$ cat src/rtl/melody_sequencer.sv
// melody_sequencer: plays a fixed, parameterised sequence of note codes on
// a play-switch press, with a programmable hold time per note and an
// optional silent gap after each note. A stop-switch press aborts the run.
module melody_sequencer #(
    parameter int SEQ_LEN    = 3,
    parameter int D0         = 3,
    parameter int D1         = 8,
    parameter int D2         = 6,
    parameter int D3         = 10,
    parameter int D4         = 10,
    parameter int D5         = 10,
    parameter int D6         = 10,
    parameter int D7         = 10,
    parameter int NOTE_TICKS = 12_500_000,
    parameter int GAP_TICKS  = 2_500_000
) (
    input  logic       clk,
    input  logic       rst,
    input  logic       sw_play,
    input  logic       sw_stop,
    output logic [3:0] note,
    output logic       busy,
    output logic [2:0] step
);

    typedef enum logic [1:0] {IDLE, PLAY, GAP} state_t;

    localparam logic [3:0]  SILENCE   = 4'd10;
    localparam logic [25:0] NOTE_LAST = 26'(NOTE_TICKS - 1);
    localparam logic [25:0] GAP_LAST  = 26'(GAP_TICKS - 1);
    localparam logic [2:0]  STEP_LAST = 3'(SEQ_LEN - 1);

    // Note code lookup for a step index
    function automatic logic [3:0] note_of(input logic [2:0] idx);
        case (idx)
            3'd0:    note_of = 4'(D0);
            3'd1:    note_of = 4'(D1);
            3'd2:    note_of = 4'(D2);
            3'd3:    note_of = 4'(D3);
            3'd4:    note_of = 4'(D4);
            3'd5:    note_of = 4'(D5);
            3'd6:    note_of = 4'(D6);
            default: note_of = 4'(D7);
        endcase
    endfunction

    logic play_s1_q, play_s1_d, play_s2_q, play_s2_d, play_h_q, play_h_d;
    logic stop_s1_q, stop_s1_d, stop_s2_q, stop_s2_d, stop_h_q, stop_h_d;
    logic [1:0] valid_q, valid_d;
    logic play_arm_q, play_arm_d, stop_arm_q, stop_arm_d;
    logic play_req, stop_req;

    state_t      state_q, state_d;
    logic [3:0]  note_q, note_d;
    logic        busy_q, busy_d;
    logic [2:0]  step_q, step_d;
    logic [25:0] cnt_q, cnt_d;
    logic        advance;

    // Synchronizers, history flops and arming: a request is only accepted
    // once the synchronized switch has been seen released after reset, so a
    // switch held through reset cannot start a run.
    always_comb begin
        play_s1_d  = sw_play;
        play_s2_d  = play_s1_q;
        play_h_d   = play_s2_q;
        stop_s1_d  = sw_stop;
        stop_s2_d  = stop_s1_q;
        stop_h_d   = stop_s2_q;
        valid_d    = {valid_q[0], 1'b1};
        play_arm_d = play_arm_q | (valid_q[1] & play_s2_q);
        stop_arm_d = stop_arm_q | (valid_q[1] & stop_s2_q);
        play_req   = play_arm_q & ~play_s2_q & play_h_q;
        stop_req   = stop_arm_q & ~stop_s2_q & stop_h_q;
    end

    // Next-state logic; stop has priority over everything, including play
    always_comb begin
        state_d = state_q;
        note_d  = note_q;
        step_d  = step_q;
        cnt_d   = cnt_q;
        advance = 1'b0;
        case (state_q)
            IDLE: begin
                note_d = SILENCE;
                step_d = 3'd0;
                cnt_d  = 26'd0;
                if (play_req) begin
                    state_d = PLAY;
                    note_d  = note_of(3'd0);
                end
            end
            PLAY: begin
                if (cnt_q == NOTE_LAST) begin
                    if (GAP_TICKS > 0) begin
                        state_d = GAP;
                        note_d  = SILENCE;
                        cnt_d   = 26'd0;
                    end else begin
                        advance = 1'b1;
                    end
                end else begin
                    cnt_d = cnt_q + 26'd1;
                end
            end
            GAP: begin
                if (cnt_q == GAP_LAST) begin
                    advance = 1'b1;
                end else begin
                    cnt_d = cnt_q + 26'd1;
                end
            end
            default: begin
                state_d = IDLE;
                note_d  = SILENCE;
                step_d  = 3'd0;
                cnt_d   = 26'd0;
            end
        endcase
        if (advance) begin
            cnt_d = 26'd0;
            if (step_q < STEP_LAST) begin
                state_d = PLAY;
                step_d  = step_q + 3'd1;
                note_d  = note_of(step_q + 3'd1);
            end else begin
                state_d = IDLE;
                step_d  = 3'd0;
                note_d  = SILENCE;
            end
        end
        if (stop_req) begin
            state_d = IDLE;
            note_d  = SILENCE;
            step_d  = 3'd0;
            cnt_d   = 26'd0;
        end
        busy_d = (state_d != IDLE);
    end

    // State and output registers; synchronizers reset to the released level
    always_ff @(posedge clk or posedge rst) begin
        if (rst) begin
            play_s1_q  <= 1'b1;
            play_s2_q  <= 1'b1;
            play_h_q   <= 1'b1;
            stop_s1_q  <= 1'b1;
            stop_s2_q  <= 1'b1;
            stop_h_q   <= 1'b1;
            valid_q    <= 2'b00;
            play_arm_q <= 1'b0;
            stop_arm_q <= 1'b0;
            state_q    <= IDLE;
            note_q     <= SILENCE;
            busy_q     <= 1'b0;
            step_q     <= 3'd0;
            cnt_q      <= 26'd0;
        end else begin
            play_s1_q  <= play_s1_d;
            play_s2_q  <= play_s2_d;
            play_h_q   <= play_h_d;
            stop_s1_q  <= stop_s1_d;
            stop_s2_q  <= stop_s2_d;
            stop_h_q   <= stop_h_d;
            valid_q    <= valid_d;
            play_arm_q <= play_arm_d;
            stop_arm_q <= stop_arm_d;
            state_q    <= state_d;
            note_q     <= note_d;
            busy_q     <= busy_d;
            step_q     <= step_d;
            cnt_q      <= cnt_d;
        end
    end

    assign note = note_q;
    assign busy = busy_q;
    assign step = step_q;

endmodule

$ cat config.mk
export PLATFORM = ihp-sg13g2
export DESIGN_NAME = melody_sequencer
export DESIGN_NICKNAME = d
export VERILOG_FILES = /design/src/rtl/melody_sequencer.sv
export SDC_FILE = /design/constraint.sdc
export NUM_CORES = 1
export LEC_CHECK = 0
export ABC_AREA = 1
export BUFFER_PORTS_ARGS = -buffer_cell sg13g2_buf_2
export CAP_MARGIN = 20
export CORE_UTILIZATION = 50
export DETAILED_ROUTE_END_ITERATION = 16
export PLACE_DENSITY_LB_ADDON = 0.15
export SLEW_MARGIN = 10
export SYNTH_ARGS = -nofsm -noshare
export SYNTH_HDL_FRONTEND = slang
export SYNTH_SLANG_ARGS = --single-unit
$ cat constraint.sdc
create_clock -name clk -period 1.75 [get_ports clk]
set_input_delay 0.0875 -clock clk [delete_from_list [all_inputs] [get_ports clk]]
set_output_delay 0.0875 -clock clk [all_outputs]
set_load 0.02 [all_outputs]
==> out/metrics.cfg <==
[logic_synthesis]
synth_area_mm2 = 0.00361
synth_area_leaders = dfrbpq_1 61%, nor2_1 7.0%, nor3_1 7.0%
ys_ff_latch = 45
synth_top_area_share = 0.611
synth_ff_type = dfrbpq_1
synth_cells = 220
yosysSeqAreaShare = 0.611
ys_warn_count = 1
synth_nets = 224
avgSynthCellArea_um2 = 16.4
synth_largest_area_cell = dfrbpq_1
ys_types = 24

[die]
die_y_um = 120
n_tap_cell = 0
num_rows = 22
die_area_mm2 = 0.0144
pin_count = 12
start_util = 0.513
fp.dieW_um = 120
core_mm2 = 0.00703

[setup_path]
slowest_stage = dfrbpq_1
path_class = flop to flop
path_max_fanout = 4
cp_cell_sequence = nand3_1 > nor3_2 > nand4_1 > nor3_2 > buf_1 > inv_1 > nor2_1 > nand2_1 > nor3_1 > nor2_1 > nor3_1
r2r-end = cnt_q[16]
cp.arrival_ns = 1.61
path_delay_family = simple AND/OR/NAND/NOR gates
r2r_cells = 11
startpoint = cnt_q[0]
cp_slowest_stage_delay_ns = 0.22
critPathBufInv = 2
worstReg2RegStart = cnt_q[0]
rrSetupSlack_ns = 0.22
cp_data_required_time_ns = 1.84
end_kind = flop
worstSetupStartpointType = flop

[finish]
drive_above_1_share = 0.109
design_area_mm2 = 0.00399
fin_nets = 260
area_growth_pct = 10.7
final_cell_mix = 45 x dfrbpq_1, 44 x inv_1, 35 x nor2_1
multi_input_area_mm2 = 0.00114
nFillCells = 406
layout.cells.most_common = dfrbpq_1
seq_area_mm2 = 0.00220
n_antenna_cell = 0

[place]
place_congestion = 0.447
dpl_cell_area_mm2 = 0.00379
dpl.hpwl_um = 3830
io_buffers = 10

[sta]
drv_fanout = 0
fmax_mhz = 655
fin_crit_ns = 1.53
setup_viol = 0
fin_worst_skew_ns = 0.00632
worstMarginPinSlew_ns = 0.392
fin_tns_setup_ns = 0
post-route-period-util = 0.872
final-max-slew-violation-count = 0
rsz0062_at_grt = no
timing_hold_violations_final = 0
maxSlewHeadroom = 0.844

[drt]
drtPass1Iterations = 4
drtAntennaViolNets = 0
num_vias = 1448
viasPerCell = 5.63
drtIter0Drc = 38
drt-total-wl_um = 4950
routedWlPerCell_um = 19.3
drc = 0

[cts]
clock_sinks = 45
cts_tree = done
path_clk_slew_ns = 0.04
cts_made_buffers = 9
clock_path_buffers = 2
htree_levels = 3
root_buffer = buf_4
clk_latency_ns = 0.23

[global_routing]
grt_max_degree = 9
grt.overflow.total = 0
grt_use_total = 0.0534
grt_pass1_vias = 1503
grt_pass1_wl_um = 8400
antenna_found_initial = 0

[min_path]
hold_class = input port to async pin

[power_and_ir_drop]
ir_drop_uv = 3020
p_leak_uw = 0.200
powerDensity_mw_per_mm2 = 482

[outcome]
status = complete, no violations

[flow_run]
cap_violations = 0

==> per-layer routing <==
metal	up-vias	share of wire	wire [µm]	global-route usage
Metal3	11	0.45	2250	0.0878
Metal1	804	-	-	-
Metal4	0	0.011	52	0
Metal5	-	0	0	0
Metal2	633	0.53	2650	0.131
==> what timing repair did <==
| item | in CTS | in global routing |
|---|---|---|
| endpoints found under the setup margin | 0 | 4 |
| hold buffers | 2 | 0 |
| endpoints found under the hold margin | 2 | 0 |
| setup buffers | 0 | 2 |
| gates resized for setup | 0 | 0 |
==> through the flow <==
step | hold slack [ns] | total power, µW | std cells | setup slack [ns] | util
final | 0.159 | 1920 | 257 | 0.224 | 0.568
after detailed placement | 0.185 | 1530 | 241 | 0.206 | 0.540
after CTS | 0.160 | 1940 | 255 | 0.184 | 0.566
after floorplan | 0.138 | 1490 | 220 | 0.254 | -
after global placement | 0.184 | 1530 | 241 | 0.240 | 0.540
after global routing | 0.165 | 1990 | 257 | 0.0402 | 0.568
==> cells in the mapped netlist, types with 3 or more instances <==
cell type,n
buf_1,3
dfrbpq_1,45
inv_1,41
nand2_1,21
nand2b_1,3
nand3_1,3
nand4_1,5
nor2_1,35
nor2b_1,5
nor3_1,28
nor3_2,3
nor4_1,4
o21ai_1,9
==> flip-flops by register name (all words and copies together), names as in the netlist <==
signal	count
play_arm_q	1
busy	1
note	4
play_s1_q	1
state_q	2
stop_h_q	1
valid_q	2
play_h_q	1
step	2
stop_s1_q	1
play_h_d	1
stop_arm_q	1
stop_h_d	1
cnt_q	26
==> how the worst max path moves through the flow <==
| stage | to | slack [ns] | cells past startpoint |
|---|---|---|---|
| floorplan | cnt_q[23] | 0.25 | 10 |
| global placement | cnt_q[16] | 0.24 | 11 |
| detailed placement | cnt_q[25] | 0.21 | 9 |
| CTS | cnt_q[25] | 0.18 | 9 |
| global route | cnt_q[16] | 0.04 | 11 |
| finish | cnt_q[16] | 0.22 | 11 |
==> worst reg2reg max path, stage by stage, from the launching register on <==
cell and delay, ns:
dfrbpq_1 0.22, nand3_1 0.15, nor3_2 0.11, nand4_1 0.16, nor3_2 0.12, buf_1 0.13
inv_1 0.05, nor2_1 0.08, nand2_1 0.10, nor3_1 0.13, nor2_1 0.06, nor3_1 0.08
==> cells by family (layout without fill, tap and decap cells) <==
| kind of cell | after synthesis | after routing | share of synthesized area |
|---|---|---|---|
| AND/OR/NAND/NOR | 116 | 116 | 0.281 |
| flip-flops | 45 | 45 | 0.611 |
| buffers and inverters | 44 | 81 | 0.0679 |
| AO/OA/AOI/OAI | 12 | 12 | 0.0312 |
| other | 2 | 2 | 0.00403 |
| XOR/XNOR | 1 | 1 | 0.00403 |
==> area by class of cell <==
| type | count | share of cell area |
|---|---|---|
| Inverter | 41 | 0.0559 |
| Clock inverter | 3 | 0.00409 |
| Tie cell | 2 | 0.00364 |
| Timing Repair Buffer | 28 | 0.0650 |
| Clock buffer | 9 | 0.0327 |
| Multi-Input combinational cell | 129 | 0.286 |
| Sequential cell | 45 | 0.553 |
==> where the power goes <==
part	internal, µW	switching, µW
Clock	194	215
Combinational	34.6	62.5
Sequential	1410	9.38
Total	1640	286
No activity file was read; power rests on OpenSTA's default activity.
